The PDK used here is ASAP7 with modified .lib files: the timing, capacitance and power values were changed, while the .lef, .gds and wire RC files are unchanged. All results below are for the modified .lib, and differ from what the original PDK gives.

### config.mk
export PLATFORM = asap7
export DESIGN_NAME = cpu_timer
export DESIGN_NICKNAME = d
export VERILOG_FILES = /design/src/rtl/cpu_timer.sv
export SDC_FILE = /design/constraint.sdc
export NUM_CORES = 1
export LEC_CHECK = 0
export ABC_AREA = 0
export ABC_CLOCK_PERIOD_IN_PS = 1250
export BUFFER_PORTS_ARGS = -buffer_cell BUFx4_ASAP7_75t_R
export CELL_PAD_IN_SITES_DETAIL_PLACEMENT = 1
export CELL_PAD_IN_SITES_GLOBAL_PLACEMENT = 1
export CORE_MARGIN = 1.5
export CORE_UTILIZATION = 46
export CORNER = WC
export CTS_CLUSTER_SIZE = 8
export DETAILED_ROUTE_END_ITERATION = 8
export PLACE_DENSITY = 0.79
export SLEW_MARGIN = 20
export SYNTH_ARGS = -nofsm -noshare
export SYNTH_HDL_FRONTEND = slang
export SYNTH_SLANG_ARGS = --single-unit
export WC_NLDM_LIB_FILES = /design/modified/asap7sc7p5t_AO_RVT_SS_nldm_211120.lib /design/modified/asap7sc7p5t_INVBUF_RVT_SS_nldm_220122.lib /design/modified/asap7sc7p5t_OA_RVT_SS_nldm_211120.lib /design/modified/asap7sc7p5t_SIMPLE_RVT_SS_nldm_211120.lib /design/modified/asap7sc7p5t_SEQ_RVT_SS_nldm_220123.lib
### constraint.sdc
# times in ps, capacitances in fF
create_clock -name i_clk -period 1250 [get_ports i_clk]
set_clock_uncertainty 20 [all_clocks]
set_input_delay 0 -clock i_clk [delete_from_list [all_inputs] [get_ports i_clk]]
set_output_delay 0 -clock i_clk [all_outputs]
set_load 2 [all_outputs]
### src/rtl/cpu_timer.sv
// Machine timer and software-interrupt source: 64-bit mtime with prescaler,
// 64-bit mtimecmp compare, msip bit, behind a single-cycle peripheral bus.
module cpu_timer #(
    parameter int XLEN       = 32,
    parameter int PRESCALE_W = 16
) (
    input  logic            i_clk,
    input  logic            i_rst,
    input  logic            i_req,
    input  logic            i_we,
    input  logic [4:0]      i_addr,
    input  logic [XLEN-1:0] i_wdata,
    output logic [XLEN-1:0] o_rdata,
    output logic            o_rvalid,
    output logic            o_mti_pending,
    output logic            o_msi_pending
);
    // Bus handshake: i_req is always accepted (no ready); a read issued at
    // edge k returns o_rdata with a one-cycle o_rvalid after edge k, writes
    // never respond, and o_rdata holds its last value while o_rvalid is low.

    localparam logic [2:0] OFF_MTIME_LO = 3'd0;
    localparam logic [2:0] OFF_MTIME_HI = 3'd1;
    localparam logic [2:0] OFF_CMP_LO   = 3'd2;
    localparam logic [2:0] OFF_CMP_HI   = 3'd3;
    localparam logic [2:0] OFF_MSIP     = 3'd4;
    localparam logic [2:0] OFF_PRESCALE = 3'd5;

    logic [63:0]           r_mtime;
    logic [63:0]           r_mtimecmp;
    logic [31:0]           r_hi_snap;
    logic                  r_msip;
    logic [PRESCALE_W-1:0] r_prescale;
    logic [PRESCALE_W-1:0] r_pcnt;
    logic [XLEN-1:0]       r_rdata;
    logic                  r_rvalid;
    logic                  r_mti;

    logic [2:0]      w_off;
    logic            w_wr;
    logic            w_rd;
    logic            w_wr_lo;
    logic            w_wr_hi;
    logic            w_wr_pre;
    logic            w_tick;
    logic [XLEN-1:0] w_rdata_nxt;

    assign w_off    = i_addr[4:2];
    assign w_wr     = i_req & i_we;
    assign w_rd     = i_req & ~i_we;
    assign w_wr_lo  = w_wr && (w_off == OFF_MTIME_LO);
    assign w_wr_hi  = w_wr && (w_off == OFF_MTIME_HI);
    assign w_wr_pre = w_wr && (w_off == OFF_PRESCALE);
    assign w_tick   = (r_pcnt == r_prescale);

    always_comb begin
        w_rdata_nxt = '0;
        case (w_off)
            OFF_MTIME_LO: w_rdata_nxt = r_mtime[31:0];
            OFF_MTIME_HI: w_rdata_nxt = r_hi_snap;
            OFF_CMP_LO:   w_rdata_nxt = r_mtimecmp[31:0];
            OFF_CMP_HI:   w_rdata_nxt = r_mtimecmp[63:32];
            OFF_MSIP:     w_rdata_nxt = {{(XLEN-1){1'b0}}, r_msip};
            OFF_PRESCALE: w_rdata_nxt = {{(XLEN-PRESCALE_W){1'b0}}, r_prescale};
            default:      w_rdata_nxt = '0;
        endcase
    end

    // Prescaler: a PRESCALE write restarts the count; otherwise wrap on tick.
    always_ff @(posedge i_clk or posedge i_rst) begin
        if (i_rst) begin
            r_pcnt <= '0;
        end else if (w_wr_pre || w_tick) begin
            r_pcnt <= '0;
        end else begin
            r_pcnt <= r_pcnt + PRESCALE_W'(1);
        end
    end

    // A software write to either half (or to PRESCALE) swallows that cycle's tick.
    always_ff @(posedge i_clk or posedge i_rst) begin
        if (i_rst) begin
            r_mtime <= '0;
        end else if (w_wr_lo) begin
            r_mtime[31:0] <= i_wdata;
        end else if (w_wr_hi) begin
            r_mtime[63:32] <= i_wdata;
        end else if (w_tick && !w_wr_pre) begin
            r_mtime <= r_mtime + 64'd1;
        end
    end

    always_ff @(posedge i_clk or posedge i_rst) begin
        if (i_rst) begin
            r_mtimecmp <= '1;
            r_msip     <= 1'b0;
            r_prescale <= '0;
        end else if (w_wr) begin
            case (w_off)
                OFF_CMP_LO:   r_mtimecmp[31:0]  <= i_wdata;
                OFF_CMP_HI:   r_mtimecmp[63:32] <= i_wdata;
                OFF_MSIP:     r_msip            <= i_wdata[0];
                OFF_PRESCALE: r_prescale        <= i_wdata[PRESCALE_W-1:0];
                default:      ;
            endcase
        end
    end

    // Reading LO freezes HI so a LO-then-HI pair is a coherent 64-bit sample.
    always_ff @(posedge i_clk or posedge i_rst) begin
        if (i_rst) begin
            r_rdata   <= '0;
            r_rvalid  <= 1'b0;
            r_hi_snap <= '0;
        end else begin
            r_rvalid <= w_rd;
            if (w_rd) begin
                r_rdata <= w_rdata_nxt;
                if (w_off == OFF_MTIME_LO) begin
                    r_hi_snap <= r_mtime[63:32];
                end
            end
        end
    end

    always_ff @(posedge i_clk or posedge i_rst) begin
        if (i_rst) begin
            r_mti <= 1'b0;
        end else begin
            r_mti <= (r_mtime >= r_mtimecmp);
        end
    end

    assign o_rdata       = r_rdata;
    assign o_rvalid      = r_rvalid;
    assign o_mti_pending = r_mti;
    assign o_msi_pending = r_msip;

endmodule

### asap7_excerpts/config.mk
# Excerpt of asap7/config.mk
# A value set with ?= is a default, which the design's own settings replace.
export DONT_USE_CELLS          = *x1p*_ASAP7* *xp*_ASAP7*
export DONT_USE_CELLS          += SDF* ICG*
export IO_PLACER_H             ?= M4
export IO_PLACER_V             ?= M5
export MIN_ROUTING_LAYER       ?= M2
export MIN_CLK_ROUTING_LAYER   ?= M4
export MAX_ROUTING_LAYER       ?= M7
### asap7_excerpts/tech.lef
# Excerpt of asap7/lef/asap7_tech_1x_201209.lef
LAYER M1
  TYPE ROUTING ;
  DIRECTION VERTICAL ;
  PITCH 0.036 ;
  WIDTH 0.018 ;
END M1
LAYER M2
  TYPE ROUTING ;
  DIRECTION HORIZONTAL ;
  WIDTH 0.018 ;
  PITCH 0.045 0.036 ;
END M2
LAYER M3
  TYPE ROUTING ;
  DIRECTION VERTICAL ;
  PITCH 0.036 ;
  WIDTH 0.018 ;
END M3
LAYER M4
  TYPE ROUTING ;
  DIRECTION HORIZONTAL ;
  PITCH 0.048 ;
  WIDTH 0.024 ;
END M4
LAYER M5
  TYPE ROUTING ;
  DIRECTION VERTICAL ;
  PITCH 0.048 ;
  WIDTH 0.024 ;
END M5
LAYER M6
  TYPE ROUTING ;
  DIRECTION HORIZONTAL ;
  PITCH 0.064 ;
  WIDTH 0.032 ;
END M6
LAYER M7
  TYPE ROUTING ;
  DIRECTION VERTICAL ;
  PITCH 0.064 ;
  WIDTH 0.032 ;
  TYPE ROUTING ;
  DIRECTION VERTICAL ;
END M7
# Excerpt of asap7/lef/asap7sc7p5t_28_R_1x_220121a.lef
SITE asap7sc7p5t
  CLASS CORE ;
  SIZE 0.054 BY 0.270 ;
END asap7sc7p5t
### asap7_excerpts/setRC.tcl
# Excerpt of asap7/setRC.tcl
# Resistance in kohm and capacitance in fF, per um of wire. Final timing uses extracted values instead.
set_layer_rc -layer M2 -resistance 4.62311E-02 -capacitance 1.84542E-01
set_layer_rc -layer M3 -resistance 3.63251E-02 -capacitance 1.53955E-01
set_layer_rc -layer M4 -resistance 2.03083E-02 -capacitance 1.89434E-01
set_layer_rc -layer M5 -resistance 1.93005E-02 -capacitance 1.71593E-01
set_layer_rc -layer M6 -resistance 1.18619E-02 -capacitance 1.76146E-01
set_layer_rc -layer M7 -resistance 1.25311E-02 -capacitance 1.47030E-01
set_wire_rc -signal -resistance 3.23151E-02 -capacitance 1.73323E-01
set_wire_rc -clock -resistance 5.13971E-02 -capacitance 1.44549E-01
### asap7_excerpts/modified/cells.lib
/* modified .lib (not the original values) */
/* An excerpt, not the whole library; the values are the modified ones that the flow read. Cells:
   for some kinds of gate, the type with the most total area after synthesis of run 1. It also
   covers part of the worst setup path after layout of run 1. Some of that path's arcs have their
   delay table, with only the index points near the path's slews and loads. Where several tables fit
   an arc's edges, the slowest sets its delay; tables that set no delay on this path are left out.
   Further tables are examples, with their first few index points only. Units and nominal
   conditions, the same in each file, are given once. Everything else is left out. */
/* /design/modified/asap7sc7p5t_AO_RVT_SS_nldm_211120.lib (modified) */
library (asap7sc7p5t_AO_RVT_SS_nldm_211120) {
  delay_model : table_lookup;
  capacitive_load_unit (1,ff);
  leakage_power_unit : "1pW";
  time_unit : "1ps";
  voltage_unit : "1V";
  nom_voltage : 0.63;
  lu_table_template (delay_template_7x7_x1) {
    variable_1 : input_net_transition;
    variable_2 : total_output_net_capacitance;
  }
  cell (AO21x1_ASAP7_75t_R) {
    area : 0.08748;
    leakage_power () {
      value : 2967.76;
    }
    pin (Y) {
      direction : output;
      function : "(A1 * A2) + (B)";
      max_capacitance : 46.08;
      timing () {
        related_pin : "A2";
        timing_sense : positive_unate;
        timing_type : combinational;
        cell_fall (delay_template_7x7_x1) {
          index_1 ("20, 40, 80");
          index_2 ("5.76, 11.52, 23.04");
          values ( \
            "56.042, 82.4082, 134.793", \
            "61.3468, 87.7169, 140.115", \
            "69.743, 96.1846, 148.55" \
          );
        }
      }
    }
    pin (A1) {
      direction : input;
      capacitance : 0.391025;
    }
    pin (A2) {
      direction : input;
      capacitance : 0.401472;
    }
    pin (B) {
      direction : input;
      capacitance : 0.402147;
    }
  }
}
/* /design/modified/asap7sc7p5t_INVBUF_RVT_SS_nldm_220122.lib (modified) */
library (asap7sc7p5t_INVBUF_RVT_SS_nldm_211120) {
  lu_table_template (delay_template_7x7_x1) {
    variable_1 : input_net_transition;
    variable_2 : total_output_net_capacitance;
  }
  power_lut_template (power_template_7x7_x1) {
    variable_1 : input_transition_time;
    variable_2 : total_output_net_capacitance;
  }
  cell (BUFx2_ASAP7_75t_R) {
    area : 0.0729;
    leakage_power () {
      value : 2395.09;
    }
    pin (Y) {
      direction : output;
      function : "A";
      max_capacitance : 92.16;
      timing () {
        related_pin : "A";
        timing_sense : positive_unate;
        timing_type : combinational;
        cell_fall (delay_template_7x7_x1) {
          index_1 ("40, 80, 160");
          index_2 ("11.52, 23.04");
          values ( \
            "58.1733, 82.5849", \
            "68.559, 92.9395", \
            "82.3438, 106.882" \
          );
        }
      }
      internal_power () {
        related_pin : "A";
        rise_power (power_template_7x7_x1) {
          index_1 ("5, 10");
          index_2 ("1.44, 2.88, 5.76");
          values ( \
            "0.160213, 0.16751, 0.173221", \
            "0.157998, 0.165051, 0.170822" \
          );
        }
      }
    }
    pin (A) {
      direction : input;
      capacitance : 0.51663;
    }
  }
  cell (INVx1_ASAP7_75t_R) {
    area : 0.04374;
    leakage_power () {
      value : 1145.6;
    }
    pin (Y) {
      direction : output;
      function : "!A";
      max_capacitance : 46.08;
      timing () {
        related_pin : "A";
        timing_sense : negative_unate;
        timing_type : combinational;
        cell_rise (delay_template_7x7_x1) {
          index_1 ("5, 10");
          index_2 ("0.72, 1.44");
          values ( \
            "7.65074, 11.2599", \
            "9.01323, 12.6473" \
          );
        }
      }
    }
    pin (A) {
      direction : input;
      capacitance : 0.4688;
    }
  }
}
/* /design/modified/asap7sc7p5t_OA_RVT_SS_nldm_211120.lib (modified) */
library (asap7sc7p5t_OA_RVT_SS_nldm_211120) {
  lu_table_template (delay_template_7x7_x1) {
    variable_1 : input_net_transition;
    variable_2 : total_output_net_capacitance;
  }
  power_lut_template (power_template_7x7_x1) {
    variable_1 : input_transition_time;
    variable_2 : total_output_net_capacitance;
  }
  cell (OA211x2_ASAP7_75t_R) {
    area : 0.11664;
    pin (Y) {
      direction : output;
      function : "(A1 * B * C) + (A2 * B * C)";
      max_capacitance : 92.16;
      timing () {
        related_pin : "C";
        timing_sense : positive_unate;
        timing_type : combinational;
        when : "(A1 * A2 * B)";
        cell_fall (delay_template_7x7_x1) {
          index_1 ("10, 20");
          index_2 ("1.44, 2.88");
          values ( \
            "44.9425, 49.905", \
            "47.6021, 52.5728" \
          );
        }
      }
    }
    pin (A1) {
      direction : input;
      capacitance : 0.357489;
    }
    pin (A2) {
      direction : input;
      capacitance : 0.380308;
    }
    pin (B) {
      direction : input;
      capacitance : 0.288304;
    }
    pin (C) {
      direction : input;
      capacitance : 0.296373;
    }
  }
  cell (OA21x2_ASAP7_75t_R) {
    area : 0.10206;
    leakage_power () {
      value : 4467.27;
    }
    pin (Y) {
      direction : output;
      function : "(A1 * B) + (A2 * B)";
      max_capacitance : 92.16;
      internal_power () {
        related_pin : "B";
        when : "(!A1 * A2)";
        rise_power (power_template_7x7_x1) {
          index_1 ("5, 10");
          index_2 ("1.44, 2.88");
          values ( \
            "0.191339, 0.199744", \
            "0.188662, 0.196771" \
          );
        }
      }
    }
    pin (A1) {
      direction : input;
      capacitance : 0.405274;
    }
    pin (A2) {
      direction : input;
      capacitance : 0.42891;
    }
    pin (B) {
      direction : input;
      capacitance : 0.41997;
    }
  }
}
/* /design/modified/asap7sc7p5t_SIMPLE_RVT_SS_nldm_211120.lib (modified) */
library (asap7sc7p5t_SIMPLE_RVT_SS_nldm_211120) {
  lu_table_template (delay_template_7x7_x1) {
    variable_1 : input_net_transition;
    variable_2 : total_output_net_capacitance;
  }
  cell (AND3x1_ASAP7_75t_R) {
    area : 0.08748;
    leakage_power () {
      value : 2970.37;
    }
    pin (Y) {
      direction : output;
      function : "(A * B * C)";
      max_capacitance : 46.08;
      timing () {
        related_pin : "A";
        timing_sense : positive_unate;
        timing_type : combinational;
        cell_rise (delay_template_7x7_x1) {
          index_1 ("5, 10, 20");
          index_2 ("0.72, 1.44, 2.88");
          values ( \
            "29.774, 35.1903, 44.5868", \
            "30.8978, 36.2822, 45.7056", \
            "33.474, 38.8742, 48.291" \
          );
        }
      }
    }
    pin (A) {
      direction : input;
      capacitance : 0.554155;
    }
    pin (B) {
      direction : input;
      capacitance : 0.516244;
    }
    pin (C) {
      direction : input;
      capacitance : 0.515446;
    }
  }
  cell (MAJx2_ASAP7_75t_R) {
    area : 0.13122;
    leakage_power () {
      value : 5058.42;
    }
    pin (Y) {
      direction : output;
      function : "(A * B) + (A * C) + (B * C)";
      max_capacitance : 92.16;
      timing () {
        related_pin : "A";
        timing_sense : positive_unate;
        timing_type : combinational;
        cell_rise (delay_template_7x7_x1) {
          index_1 ("5, 10");
          index_2 ("1.44, 2.88, 5.76");
          values ( \
            "27.9048, 33.0876, 42.0626", \
            "29.2472, 34.4155, 43.4014" \
          );
        }
      }
    }
    pin (A) {
      direction : input;
      capacitance : 0.483616;
    }
    pin (B) {
      direction : input;
      capacitance : 0.91022;
    }
    pin (C) {
      direction : input;
      capacitance : 0.76788;
    }
  }
  cell (NAND2x1_ASAP7_75t_R) {
    area : 0.08748;
    leakage_power () {
      value : 1795.02;
    }
    pin (Y) {
      direction : output;
      function : "(!A) + (!B)";
      max_capacitance : 46.08;
      timing () {
        related_pin : "A";
        timing_sense : negative_unate;
        timing_type : combinational;
        cell_rise (delay_template_7x7_x1) {
          index_1 ("5, 10, 20");
          index_2 ("0.72, 1.44, 2.88");
          values ( \
            "15.851, 20.8772, 30.7176", \
            "17.5921, 22.6614, 32.5428", \
            "21.3383, 26.3768, 36.2585" \
          );
        }
      }
    }
    pin (A) {
      direction : input;
      capacitance : 0.980393;
    }
    pin (B) {
      direction : input;
      capacitance : 0.979911;
    }
  }
  cell (NOR2x1_ASAP7_75t_R) {
    area : 0.08748;
    leakage_power () {
      value : 2109.95;
    }
    pin (Y) {
      direction : output;
      function : "(!A * !B)";
      max_capacitance : 46.08;
      timing () {
        related_pin : "A";
        timing_sense : negative_unate;
        timing_type : combinational;
        cell_rise (delay_template_7x7_x1) {
          index_1 ("5, 10, 20");
          index_2 ("0.72, 1.44");
          values ( \
            "11.0163, 14.6899", \
            "12.3057, 16.0065", \
            "14.5377, 18.2662" \
          );
        }
      }
    }
    pin (A) {
      direction : input;
      capacitance : 0.996617;
    }
    pin (B) {
      direction : input;
      capacitance : 1.01299;
    }
  }
  cell (OR3x1_ASAP7_75t_R) {
    area : 0.08748;
    leakage_power () {
      value : 2199.18;
    }
    pin (Y) {
      direction : output;
      function : "(A) + (B) + (C)";
      max_capacitance : 46.08;
    }
    pin (A) {
      direction : input;
      capacitance : 0.554671;
    }
    pin (B) {
      direction : input;
      capacitance : 0.516012;
    }
    pin (C) {
      direction : input;
      capacitance : 0.516538;
    }
  }
  cell (OR5x1_ASAP7_75t_R) {
    area : 0.11664;
    pin (Y) {
      direction : output;
      function : "(A) + (B) + (C) + (D) + (E)";
      max_capacitance : 46.08;
      timing () {
        related_pin : "E";
        timing_sense : positive_unate;
        timing_type : combinational;
        cell_fall (delay_template_7x7_x1) {
          index_1 ("40, 80, 160");
          index_2 ("0.72, 1.44, 2.88");
          values ( \
            "59.1335, 64.5832, 73.2117", \
            "63.119, 68.5481, 77.1409", \
            "67.854, 73.5486, 82.4501" \
          );
        }
      }
    }
    pin (A) {
      direction : input;
      capacitance : 0.487889;
    }
    pin (B) {
      direction : input;
      capacitance : 0.439086;
    }
    pin (C) {
      direction : input;
      capacitance : 0.437526;
    }
    pin (D) {
      direction : input;
      capacitance : 0.438819;
    }
    pin (E) {
      direction : input;
      capacitance : 0.476387;
    }
  }
  cell (TIEHIx1_ASAP7_75t_R) {
    area : 0.04374;
    leakage_power () {
      value : 1.9072;
    }
    pin (H) {
      direction : output;
      function : "1";
    }
  }
  cell (XNOR2x2_ASAP7_75t_R) {
    area : 0.16038;
    leakage_power () {
      value : 4263.95;
    }
    pin (Y) {
      direction : output;
      function : "(A * B) + (!A * !B)";
      max_capacitance : 92.16;
    }
    pin (A) {
      direction : input;
      capacitance : 0.685665;
    }
    pin (B) {
      direction : input;
      capacitance : 0.652681;
    }
  }
  cell (XOR2x2_ASAP7_75t_R) {
    area : 0.16038;
    pin (Y) {
      direction : output;
      function : "(A * !B) + (!A * B)";
      max_capacitance : 92.16;
      timing () {
        related_pin : "A";
        timing_sense : positive_unate;
        timing_type : combinational;
        when : "!B";
        cell_fall (delay_template_7x7_x1) {
          index_1 ("80, 160");
          index_2 ("1.44, 2.88");
          values ( \
            "65.5559, 71.589", \
            "82.2108, 88.5911" \
          );
        }
      }
    }
    pin (A) {
      direction : input;
      capacitance : 0.643914;
    }
    pin (B) {
      direction : input;
      capacitance : 0.684879;
    }
  }
}
/* /design/modified/asap7sc7p5t_SEQ_RVT_SS_nldm_220123.lib (modified) */
library (asap7sc7p5t_SEQ_RVT_SS_nldm_220123) {
  lu_table_template (delay_template_7x7) {
    variable_1 : input_net_transition;
    variable_2 : total_output_net_capacitance;
  }
  power_lut_template (passive_power_template_7x1) {
    variable_1 : input_transition_time;
  }
  cell (DFFASRHQNx1_ASAP7_75t_R) {
    area : 0.37908;
    leakage_power () {
      value : 6847.51;
    }
    pin (QN) {
      direction : output;
      function : "IQN";
      max_capacitance : 46.08;
      timing () {
        related_pin : "CLK";
        timing_sense : non_unate;
        timing_type : rising_edge;
        cell_fall (delay_template_7x7) {
          index_1 ("10, 20");
          index_2 ("2.88, 5.76");
          values ( \
            "122.67, 146.492", \
            "126.942, 150.774" \
          );
        }
      }
    }
    pin (CLK) {
      direction : input;
      capacitance : 0.494739;
      internal_power () {
        when : "(!D * !RESETN * !SETN * !QN)";
        rise_power (passive_power_template_7x1) {
          index_1 ("5, 10, 20");
          values ( \
            "0.309911, 0.307616, 0.303981" \
          );
        }
      }
    }
    pin (D) {
      direction : input;
      capacitance : 0.601705;
    }
    pin (RESETN) {
      direction : input;
      capacitance : 0.802588;
    }
    pin (SETN) {
      direction : input;
      capacitance : 1.17011;
    }
    ff (IQN,IQNN) {
      clear : "!SETN";
      clocked_on : "CLK";
      next_state : "!D";
      preset : "!RESETN";
    }
  }
}
(results with the modified .lib)
# The excerpt's cells in the synthesized netlist of run 1
synth_cell_usage:
  columns: ["cell", "count", "area_um2"]
  rows:
  - ["DFFASRHQNx1", 227, 86.051]
  - ["BUFx2", 233, 16.986]
  - ["OA21x2", 161, 16.432]
  - ["NAND2x1", 134, 11.722]
  - ["AO21x1", 82, 7.173]
  - ["OR3x1", 72, 6.299]
  - ["INVx1", 133, 5.817]
  - ["OA211x2", 39, 4.549]
  - ["XNOR2x2", 28, 4.491]
  - ["XOR2x2", 22, 3.528]
  - ["AND3x1", 36, 3.149]
  - ["NOR2x1", 26, 2.274]
  - ["OR5x1", 13, 1.516]
  - ["MAJx2", 8, 1.050]
  - ["TIEHIx1", 1, 0.044]
  - ["types not in the excerpt (27)", 357, 44.032]
  - ["total", 1572, 215.113]

# Cell delays on the worst setup path of the routed design of run 1
# Extracted parasitics: loads include the wires, and delays are computed at the effective capacitance, not at the whole load.
layout_launch:
  kind: "reg2reg"
  launch_clock_arrival_ps: 107.7
layout_path_arcs:
  columns: ["cell", "arc", "edge_in_out", "input_wire_delay_ps", "input_transition_ps", "fanout", "output_load_fF", "cell_delay_ps"]
  rows:
  - ["DFFASRHQNx1", "CLK to QN", "rise to fall", 0.0, 12.7, 6, 4.91, 140.3]
  - ["XOR2x2", "A to Y", "fall to fall", 0.5, 96.3, 1, 0.71, 65.8]
  - ["OR4x1", "A to Y", "fall to fall", 0.1, 18.4, 1, 1.16, 43.0]
  - ["OR5x1", "A to Y", "fall to fall", 0.2, 20.8, 1, 0.77, 47.3]
  - ["OR3x1", "A to Y", "fall to fall", 0.1, 20.1, 5, 4.51, 51.0]
  - ["OR2x2", "B to Y", "fall to fall", 0.9, 45.1, 5, 4.68, 43.3]
  - ["AO21x1", "A2 to Y", "fall to fall", 0.9, 27.8, 20, 13.45, 90.3]
  - ["BUFx2", "A to Y", "fall to fall", 1.3, 143.7, 16, 13.84, 82.3]
  - ["OR5x1", "E to Y", "fall to fall", 3.0, 73.9, 1, 0.54, 61.1]
  - ["OA211x2", "C to Y", "fall to fall", 0.0, 19.5, 1, 0.65, 44.7]
layout_path_end:
  t_arrival_ps: 783.9
  required_ps: 1321.6
  slack_ps: 537.7

(results with the modified .lib)
==> results of run 1 <==
-- Yosys cell counts, drive strengths merged, types with 33 or more instances --
master,instances,area [um2]
BUF,246,18.2
DFFASRHQN,227,86.1
OA21,161,16.4
NAND2,134,11.7
INV,133,5.82
AO21,82,7.17
OR3,73,6.40
OR2,40,3.62
OA211,39,4.55
AND3,36,3.15
AOI21,36,4.20
OAI21,36,4.20
AO22,35,4.59
AOI22,33,4.81
-- placed cells by master (no fill, tap or decap), drive strengths merged, types with 19 or more instances in the layout --
master	n
BUF	324
DFFASRHQN	227
TIEHI	227
OA21	161
NAND2	134
INV	134
AO21	82
OR3	73
OR2	40
OA211	39
AOI21	36
AND3	36
OAI21	36
AO22	35
AOI22	33
AND2	28
XNOR2	28
NOR2	26
OR4	26
OA22	24
XOR2	22
OAI22	19
-- metrics by stage --
| step | utilization | instance area, um2 | hold slack, ps |
|---|---|---|---|
| 2_1_floorplan | - | 225 | -21.1 |
| 3_3_place_gp | 0.479 | 221 | 17.2 |
| 3_5_place_dp | 0.480 | 221 | 17.1 |
| 4_1_cts | 0.534 | 246 | 1.24 |
| 5_1_grt | 0.536 | 247 | 2.60 |
| 6_report | 0.536 | 247 | 5.09 |
-- per-layer routing --
layer / up-vias / wire length (um) / global-route usage / share of wire
M7: - / 0 / 0 / 0
M3: 1297 / 2890 / 0.230 / 0.48
M1: 5747 / - / - / -
M2: 9493 / 2080 / 0.276 / 0.35
M5: 6 / 164 / 0.0223 / 0.027
M6: 2 / 2 / 0 / 0.00033
M4: 147 / 851 / 0.0370 / 0.14
-- report_power, final --
group          internal, mW  switching, mW  total (mW)
Combinational         0.114         0.0584       0.175
Clock                 0.162         0.0806       0.243
Sequential            0.265         0.0356       0.302
Total                 0.541          0.175       0.720
-- logic make-up after synthesis --
kind of cell / after synthesis / synth area share
DFF: 227 / 0.400
adders and majority gates: 8 / 0.00488
and+or+nand+nor: 394 / 0.166
other: 1 / 0.000203
xor gates and xnor gates: 50 / 0.0373
buffers and inverters: 379 / 0.112
AOI/OAI and AO/OA: 513 / 0.280
-- flip-flops by register name (all words and copies together) (netlist names) --
| register | count |
|---|---|
| r_mtimecmp | 64 |
| r_pcnt | 16 |
| o_rvalid | 1 |
| o_msi_pending | 1 |
| r_mtime | 64 |
| r_prescale | 16 |
| o_mti_pending | 1 |
| r_hi_snap | 32 |
| o_rdata | 32 |
-- layout make-up --
cell class              instances  area, um2
repair buffers                289       24.4
tie cells                     227       9.93
clock inverters                 2      0.467
clock buffers                  35       10.5
inverters                     133       5.89
well taps                     158       4.61
fillers                      3116        214
flip-flops and latches        227       86.1
multi-input cells             965        105
-- worst max-delay path: stages (launching register included) --
cell	delay [ps]
DFFASRHQNx1	140
XOR2x2	66
OR4x1	43
OR5x1	47
OR3x1	51
OR2x2	43
AO21x1	90
BUFx2	82
OR5x1	61
OA211x2	45
-- worst paths after layout --
| kind | startpoint | end | slack [ps] | cells past startpoint |
|---|---|---|---|---|
| worst max-delay path | r_pcnt[0]$_DFF_PP0_ | r_mtime[28]$_DFFE_PP0P_ | 538 | 9 |
| worst min-delay path | i_wdata[17] | r_mtimecmp[49]$_DFFE_PP1P_ | 5 | 6 |
| worst max register to register | r_pcnt[0]$_DFF_PP0_ | r_mtime[28]$_DFFE_PP0P_ | 538 | 9 |
| worst min register to register | o_rdata[17]$_DFFE_PP0P_ | o_rdata[17]$_DFFE_PP0P_ | 70 | 1 |
| max in group asynchronous | i_rst | r_mtimecmp[62]$_DFFE_PP1P_ | 904 | 8 |
| min in group asynchronous | i_rst | r_pcnt[12]$_DFF_PP0_ | 7 | 7 |
==> metrics.txt, run 1 <==
routability cong.=around 0.60; Post-CTS Setup Inserts=0; static leakage=between 4000 and 5000 nW; Area Growth Syn to Fin=14.7%; sequential area share after synthesis=0.400; dpl cells=around 1800; Detailed Route Iter0 Violations=432; RSZ-0062 raised after global routing=no; max-cap viol count=0; final wirelength=between 5 and 6 mm; Tot GR Track Use=0.116; total gr overflow=0; Initial Util=0.467; # rows=~80; PwrDens=roughly 2900 nW/um2; Boundary Pins=76; vias in the first global route=approximately 15000; CORE AREA=around 460 um2; Mapped Cells=about 1600; Final ANT Viol Nets=0; clock slew at reported path FFs=between 10 and 15 ps; # setup viols final=0; final setup margin=538 ps; routed len/inst=around 3 um; clock tree buffer depth=3; htree depth=2; vias per cell=~8.2; Rel. slew slack=0.254; die area=606 um2; crit end category=flop; antenna cell count=0; Worst Path Arrival=between 700 and 800 ps; First-pass DRT Iterations=4; Non-Filler Instances=2036; startpoint types=flop; final setup TNS=0 ps; Synth cell types=42; Cell Area, Synth=215 um2; share of layout cells above drive strength 1=0.377; FFs w/ async S/R, synth=1.00; synthesis-stage register bit count=between 200 and 250; # nets final=about 1900; dpl hpwl=3.92 mm; final hold violations=0; FMAX=between 1000 and 1500 MHz; Req. time, crit path=roughly 1300 ps; total power=0.720 mW; status=finished clean; Buffers on Ports=73; clock tree from TritonCTS=done; Pins Over Slew Limit=0; final worst-path cycle share=0.570; Chip Height=roughly 25 um; Worst VDD drop=about 2400 uV; hold crit path type=input pin to flop; clock sinks=~230; DP Worst Slack=between 500 and 600 ps; largest net degree at the start of global routing=66; slew of the pin with the lowest slew margin=between 200 and 250 ps; first-pass GRT wire length=8.92 mm; hold buffer count at cts=roughly 190; CP max FO=20; Synth Warn #=1; Clock Latency Late Sink=about 110 ps; Most used DFF post-synth=DFFASRHQNx1; Avg Inst Size Synth=around 0.14 um2; Final min period=~710 ps; Vias=approximately 17000; drt drc=0; cts bufs inserted=34; Root Buffer=BUFx8; Die X=around 25 um; crit path kind=flop to flop
(Power assumes the default switching activity.)
==> inputs of run 2 (changes only) <==
--- a/config.mk
+++ b/config.mk
@@ -5,13 +5,13 @@
 export SDC_FILE = /design/constraint.sdc
 export NUM_CORES = 1
 export LEC_CHECK = 0
-export ABC_AREA = 0
-export ABC_CLOCK_PERIOD_IN_PS = 1250
+export ABC_AREA = 1
+export ABC_CLOCK_PERIOD_IN_PS = 646
 export BUFFER_PORTS_ARGS = -buffer_cell BUFx4_ASAP7_75t_R
 export CELL_PAD_IN_SITES_DETAIL_PLACEMENT = 1
 export CELL_PAD_IN_SITES_GLOBAL_PLACEMENT = 1
 export CORE_MARGIN = 1.5
-export CORE_UTILIZATION = 46
+export CORE_UTILIZATION = 45
 export CORNER = WC
 export CTS_CLUSTER_SIZE = 8
 export DETAILED_ROUTE_END_ITERATION = 8
==> constraint.sdc (replaced) <==
# times in ps, capacitances in fF
create_clock -name i_clk -period 646 [get_ports i_clk]
set_clock_uncertainty 20 [all_clocks]
set_input_delay 0 -clock i_clk [delete_from_list [all_inputs] [get_ports i_clk]]
set_output_delay 0 -clock i_clk [all_outputs]
set_load 2 [all_outputs]
(results with the modified .lib)
==> run 2 against run 1 <==
Fmax is 20% higher. Non-clock buffer count is 9 lower. First-iteration DRC count is 20% lower. Final cell count is 19% higher. Sequential power is 130% higher. Critical endpoint is now r_mtime[22]$_DFFE_PP0P_. Via count is 7.7% higher. Routed wire length is 4.0% higher. Cell area is 9.3% higher. Power grew to 2.7 times the previous value. Critical path depth is 1 higher.
==> metrics.txt, run 2 <==
slew of the pin with the lowest slew margin=241 ps (was 239 ps); die area=681 um2 (was 606 um2); GR Util M2=0.262 (was 0.276); routability cong.=0.605 (was 0.602); final setup TNS=0 ps (unchanged); Int Pwr=1.36 mW (was 0.541 mW); hold crit path type=input pin to flop (unchanged); final worst-path cycle share=0.918 (was 0.570); clock tree buffer depth=3 (unchanged); grt peak-use layer=M2 (unchanged); PwrDens=7180 nW/um2 (was 2920 nW/um2); Die X=26.1 um (was 24.6 um); Vias=18000 (was 16700); clock tree from TritonCTS=done (unchanged); CORE AREA=529 um2 (was 461 um2); Initial Util=0.453 (was 0.467); M3 Track Usage GR=0.234 (was 0.230); Gate power share=0.389 (was 0.243); r2r worst-path depth=10 (was 9); total gr overflow=0 (unchanged); crit end category=flop (unchanged); status=finished clean (unchanged); largest cells by area after synthesis=DFFASRHQNx1 (36%), NOR2x1 (7.4%), BUFx2 (7.0%) (was DFFASRHQNx1 (40%), BUFx2 (7.9%), OA21x2 (7.6%)); Net Sw Frac=0.293 (was 0.242); Buffers on Ports=73 (unchanged); Final min period=593 ps (was 712 ps); FFs w/ async S/R, synth=1.00 (unchanged); clock sinks=227 (unchanged); Cell Area, Synth=240 um2 (was 215 um2); final setup margin=52.7 ps (was 538 ps); Worst VDD drop=2130 uV (was 2370 uV); largest net degree at the start of global routing=64 (was 66); M4 GRT Util=0.0228 (was 0.0370); Req. time, crit path=692 ps (was 1322 ps); most common cell in the netlist=INVx1 (was BUFx2); area leader, netlist=DFFASRHQNx1 (unchanged); dpl hpwl=4.36 mm (was 3.92 mm); hold depth=8 (was 6); Design Area, Final=270 um2 (was 247 um2); synthesis-stage register bit count=227 (unchanged); top flop regs=r_mtime: 64 flops, r_mtimecmp: 64 flops (unchanged); # nets final=2288 (was 1918); First-pass DRT Iterations=4 (unchanged); Pins Over Slew Limit=0 (unchanged); post-synth top area share=0.359 (was 0.400); Avg Inst Size Synth=0.122 um2 (was 0.137 um2); Post-DP Area=245 um2 (was 221 um2); Post-synth top cells=INVx1 (343), BUFx2 (231), DFFASRHQNx1 (227) (was BUFx2 (233), DFFASRHQNx1 (227), OA21x2 (161)); register area=86.1 um2 (unchanged); max-cap viol count=0 (unchanged); clock slew at reported path FFs=13 ps (about the same); area of the multi-input gates=118 um2 (was 105 um2); Most used DFF post-synth=DFFASRHQNx1 (unchanged); Root Buffer=BUFx8 (unchanged); sequential area share after synthesis=0.359 (was 0.400); cts bufs inserted=34 (unchanged); commonest non-fill, non-tap cell in the layout=INVx1; Chip Height=26.1 um (was 24.6 um); startpoint types=flop (unchanged); final wirelength=6.23 mm (was 5.98 mm); Reg power frac=0.359 (was 0.419); # rows=85 (was 79); CP max FO=30 (was 20); drt drc=0 (unchanged); DP Worst Slack=106 ps (was 547 ps); Post-CTS Setup Inserts=0 (unchanged); P_sw=0.566 mW (was 0.175 mW); static leakage=4430 nW (was 4250 nW); Clock Latency Late Sink=109 ps (about the same); commonest non-fill, non-tap cells in the layout=INVx1 (342), DFFASRHQNx1 (227), TIEHIx1 (227), NOR2x1 (202), BUFx2 (191) (was DFFASRHQNx1 (227), TIEHIx1 (227), BUFx2 (206), OA21x2 (161), NAND2x1 (134)); Final ANT Viol Nets=0 (unchanged); Detailed Route Iter0 Violations=344 (was 432); htree depth=2 (unchanged); Synth Warn #=1 (unchanged); Mapped Cells=1959 (was 1572); share of layout cells above drive strength 1=0.235 (was 0.377); antenna cell count=0 (unchanged); first-pass GRT wire length=9.44 mm (was 8.92 mm); Boundary Pins=76 (unchanged); power share of the clock group=0.252 (was 0.338); RSZ-0062 raised after global routing=no (unchanged); fill cell count=3706 (was 3116); Worst Path Arrival=640 ps (was 784 ps); vias per cell=7.43 (was 8.20); Synth cell types=46 (was 42); routed len/inst=2.57 um (was 2.94 um); hold buffer count at cts=176 (was 191); final hold violations=0 (unchanged); vias in the first global route=16700 (was 15100); crit path kind=flop to flop (unchanged); FMAX=1690 MHz (was 1400 MHz); Rel. slew slack=0.247 (was 0.254); # setup viols final=0 (unchanged); Tot GR Track Use=0.110 (was 0.116); Area Growth Syn to Fin=12.4% (was 14.7%)
run 2: cell count changes after synthesis, sizes merged, moves of 19 or more:
cell,change
OAI21,+67
AOI22,-29
AND3,+54
NOR2,+183
OR3,-37
AND2,-19
OA211,-37
AO21,+103
OR2,-39
AOI21,+30
OA21,-99
INV,+215
run 2: area by class of cell:
type	instances	share of cell area
tap	170	0.0184
sequential	227	0.319
clock buffer	37	0.0413
inverter	348	0.0574
clock inverter	1	0.000432
multi-input combinational	1129	0.439
tie	227	0.0368
timing repair buffer	280	0.0875
run 2: power groups by stage:
stage / registers [mW] / logic, mW / clock network (mW)
6_report: 0.695 / 0.754 / 0.487
3_5_place_dp: 0.699 / 0.724 / 0
4_1_cts: 0.694 / 0.749 / 0.490
5_1_grt: 0.702 / 0.786 / 0.504
3_3_place_gp: 0.696 / 0.713 / 0
2_1_floorplan: 0.666 / 0.728 / 0
run 2: kinds of logic (layout without fill, tap and decap cells):
group,Yosys count,after routing,synth area share
XOR/XNOR,68,68,0.0456
flip-flops,227,227,0.359
buffers and inverters,602,666,0.148
AND/OR/NAND/NOR,533,533,0.209
adder cells (fa/ha/maj),26,26,0.0142
other,1,227,0.000182
AO/OA/AOI/OAI,502,502,0.225
run 2: final timing paths:
kind                            slack [ps]                    from                         end
worst max register to register          53     r_pcnt[0]$_DFF_PP0_     r_mtime[22]$_DFFE_PP0P_
worst min-delay path                     2             i_wdata[31]     r_mtime[63]$_DFFE_PP0P_
max in group asynchronous              421                   i_rst  r_mtimecmp[44]$_DFFE_PP1P_
worst min register to register          81  o_rdata[0]$_DFFE_PP0P_      o_rdata[0]$_DFFE_PP0P_
worst max-delay path                    53     r_pcnt[0]$_DFF_PP0_     r_mtime[22]$_DFFE_PP0P_
min in group asynchronous                5                   i_rst   r_prescale[0]$_DFFE_PP0P_
run 2: critical path, cell delays in order, from the launching register on:
cell and delay [ps]:
DFFASRHQNx1 135, XNOR2x2 77, AND4x1 28, NAND2x1 29, NOR3x1 28, OAI21x1 63, BUFx6f 64, AOI21x1 25
BUFx2 29, AOI21x1 15, BUFx2 24
run 2: per-layer routing:
metal	routed length (um)	vias to the layer above
M1	-	6465
M2	2260	10200
M3	3150	1177
M4	693	109
M5	129	0
M6	0	0
M7	0	-
run 2: stage by stage:
step / power, mW / std cells / hold WS, ps / util
6_report: 1.94 / 2419 / 2.08 / 0.510
3_5_place_dp: 1.42 / 2203 / 3.31 / 0.463
4_1_cts: 1.93 / 2417 / 0.0441 / 0.509
3_3_place_gp: 1.41 / 2203 / 2.18 / 0.463
5_1_grt: 1.99 / 2419 / 1.75 / 0.510
2_1_floorplan: 1.39 / 2185 / -18.9 / -
==> inputs of run 3 (changes only) <==
--- a/config.mk
+++ b/config.mk
@@ -15,7 +15,7 @@
 export CORNER = WC
 export CTS_CLUSTER_SIZE = 8
 export DETAILED_ROUTE_END_ITERATION = 8
-export PLACE_DENSITY = 0.79
+export PLACE_DENSITY_LB_ADDON = 0.1
 export SLEW_MARGIN = 20
 export SYNTH_ARGS = -nofsm -noshare
 export SYNTH_HDL_FRONTEND = slang
(results with the modified .lib)
==> run 3 against run 2 <==
Combinational power down 0.5%. Largest power group unchanged. Clock power about the same. Sequential share of layout area fell by 0.065 points. Sequential power is essentially flat. Highest routed layer unchanged. Flip-flop and latch count unchanged. Clock-buffer cell count unchanged.
==> metrics.txt, run 3 (synthesis results as in run 2) <==
status=finished clean (unchanged); # nets final=2297 (was 2288); cell family with most CP delay=simple AND/OR/NAND/NOR gates (was flip-flops); CP max FO=13 (was 30); Root Buffer=BUFx8 (unchanged); reg2reg start=r_mtime[2]$_DFFE_PP0P_ (was r_pcnt[0]$_DFF_PP0_); Final ANT Viol Nets=0 (unchanged); final hold violations=0 (unchanged); routed len/inst=2.68 um (was 2.57 um); M4 GRT Util=0.0229 (was 0.0228); crit end category=flop (unchanged); slew of the pin with the lowest slew margin=223 ps (was 241 ps); Vias=18100 (was 18000); slowest cell delay on critical path=128 ps (was 135 ps); hold crit path type=input pin to flop (unchanged); static leakage=4450 nW (was 4430 nW); most used cell, CP=NOR2x2; Worst VDD drop=2210 uV (was 2130 uV); Area Growth Syn to Fin=12.6% (was 12.4%); Worst Path Arrival=632 ps (was 640 ps); Req. time, crit path=693 ps (was 692 ps); Post-DP Area=245 um2 (about the same); M3 Track Usage GR=0.237 (was 0.234); die area=681 um2 (unchanged); final worst-path cycle share=0.906 (was 0.918); Slowest cell on crit path=DFFASRHQNx1 (unchanged); GR Util M2=0.280 (was 0.262); antenna cell count=0 (unchanged); commonest non-fill, non-tap cells in the layout=INVx1 (342), DFFASRHQNx1 (227), TIEHIx1 (227), NOR2x1 (202), BUFx2 (195) (was INVx1 (342), DFFASRHQNx1 (227), TIEHIx1 (227), NOR2x1 (202), BUFx2 (191)); r2r worst-path depth=12 (was 10); dpl hpwl=4.57 mm (was 4.36 mm); CORE AREA=529 um2 (unchanged); clock tree from TritonCTS=done (unchanged); reg2reg end=r_mtime[46]$_DFFE_PP0P_ (was r_mtime[22]$_DFFE_PP0P_); htree depth=2 (unchanged); crit path kind=flop to flop (unchanged); # rows=85 (unchanged); first-pass GRT wire length=9.68 mm (was 9.44 mm); Detailed Route Iter0 Violations=360 (was 344); RSZ-0062 raised after global routing=no (unchanged); largest net degree at the start of global routing=65 (was 64); vias per cell=7.45 (was 7.43); Initial Util=0.453 (unchanged); Clock Latency Late Sink=110 ps (was 109 ps); clock tree buffer depth=3 (unchanged); max-cap viol count=0 (unchanged); top flop regs=r_mtime: 64 flops, r_mtimecmp: 64 flops (unchanged); Chip Height=26.1 um (unchanged); FF-to-FF setup slack=61 ps (was 53 ps); Worst path depth=12 (was 10); total power=1.93 mW (was 1.94 mW); drt drc=0 (unchanged); Design Area, Final=270 um2 (about the same); clock sinks=227 (unchanged); final setup TNS=0 ps (unchanged); clock slew at reported path FFs=13 ps (about the same); Final min period=585 ps (was 593 ps); Pins Over Slew Limit=0 (unchanged); CP Launch Point=r_mtime[2]$_DFFE_PP0P_ (was r_pcnt[0]$_DFF_PP0_); total gr overflow=0 (unchanged); share of layout cells above drive strength 1=0.238 (was 0.235); final wirelength=6.50 mm (was 6.23 mm); Rel. slew slack=0.303 (was 0.247); Critical Path End=r_mtime[46]$_DFFE_PP0P_ (was r_mtime[22]$_DFFE_PP0P_); Die X=26.1 um (unchanged); startpoint types=flop (unchanged); commonest non-fill, non-tap cell in the layout=INVx1 (unchanged); PwrDens=7150 nW/um2 (was 7180 nW/um2); CP Cell Sequence=INVx1 -> AND3x4 -> AND2x4 -> NAND2x2 -> NOR2x2 -> INVx4 -> NOR2x2 -> NOR2x2 -> AOI211x1 -> BUFx2 -> NOR2x1 -> BUFx2 (was XNOR2x2 -> AND4x1 -> NAND2x1 -> NOR3x1 -> OAI21x1 -> BUFx6f -> AOI21x1 -> BUFx2 -> AOI21x1 -> BUFx2); worst path bufs/invs=4 (was 3); # setup viols final=0 (unchanged); Tot GR Track Use=0.115 (was 0.110); Boundary Pins=76 (unchanged); Buffers on Ports=73 (unchanged); grt peak-use layer=M2 (unchanged); vias in the first global route=16600 (was 16700); routability cong.=0.577 (was 0.605); cts bufs inserted=34 (unchanged); FMAX=1710 MHz (was 1690 MHz); First-pass DRT Iterations=5 (was 4)
==> run 3: worst min path at each step <==
stage                start                    endpoint  slack (ps)  depth (start not counted)
5_1_grt        i_wdata[23]     r_mtime[23]$_DFFE_PP0P_           1                          7
2_1_floorplan  i_wdata[15]     r_mtime[15]$_DFFE_PP0P_         -19                          2
6_report       i_wdata[21]  r_mtimecmp[53]$_DFFE_PP1P_           4                          7
3_5_place_dp         i_rst          o_rvalid$_DFF_PP0_           4                          2
4_1_cts        i_wdata[23]     r_mtime[23]$_DFFE_PP0P_         0.2                          7
3_3_place_gp         i_rst         r_pcnt[1]$_DFF_PP0_           4                          2
==> run 3: layout make-up <==
type	count	area [um2]
Clock buffer	37	11.1
Clock inverter	1	0.117
Fill cell	3805	259
Inverter	348	15.5
Multi-Input combinational cell	1129	118
Sequential cell	227	86.1
Tap cell	170	4.96
Tie cell	227	9.93
Timing Repair Buffer	289	24.1
==> run 3: worst register-to-register path, stage by stage (launching register included) <==
cell and delay [ps]:
DFFASRHQNx1 128, INVx1 44, AND3x4 66, AND2x4 49, NAND2x2 33, NOR2x2 31, INVx4 14, NOR2x2 33
NOR2x2 32, AOI211x1 20, BUFx2 40, NOR2x1 11, BUFx2 22
==> run 3: per-stage QoR <==
step                      worst slack, ps  std cells  hold slack [ps]  utilization
final                                60.8       2428             4.00        0.511
after global routing                 39.4       2428             1.21        0.511
after global placement                108       2207             4.31        0.464
after CTS                            61.5       2426            0.171        0.510
after floorplan                       152       2185            -18.9            -
after detailed placement             98.8       2207             3.93        0.464
==> run 3: timing repair <==
action / 4_1_cts / 5_1_grt
hold endpoints to repair: 359 / 0
setup buffers: 0 / 0
endpoints found under the setup margin: 0 / 0
hold buffers: 181 / 0
==> run 3: power breakdown <==
part / total, mW / switching (mW) / internal [mW]
combinational: 0.750 / 0.303 / 0.443
clock: 0.488 / 0.156 / 0.332
sequential: 0.696 / 0.106 / 0.589
==> run 3: layer usage <==
metal / vias up / routed length [um]
M1: 6482 / -
M2: 10600 / 2600
M3: 945 / 3200
M4: 120 / 572
M5: 0 / 138
M6: 0 / 0
M7: - / 0
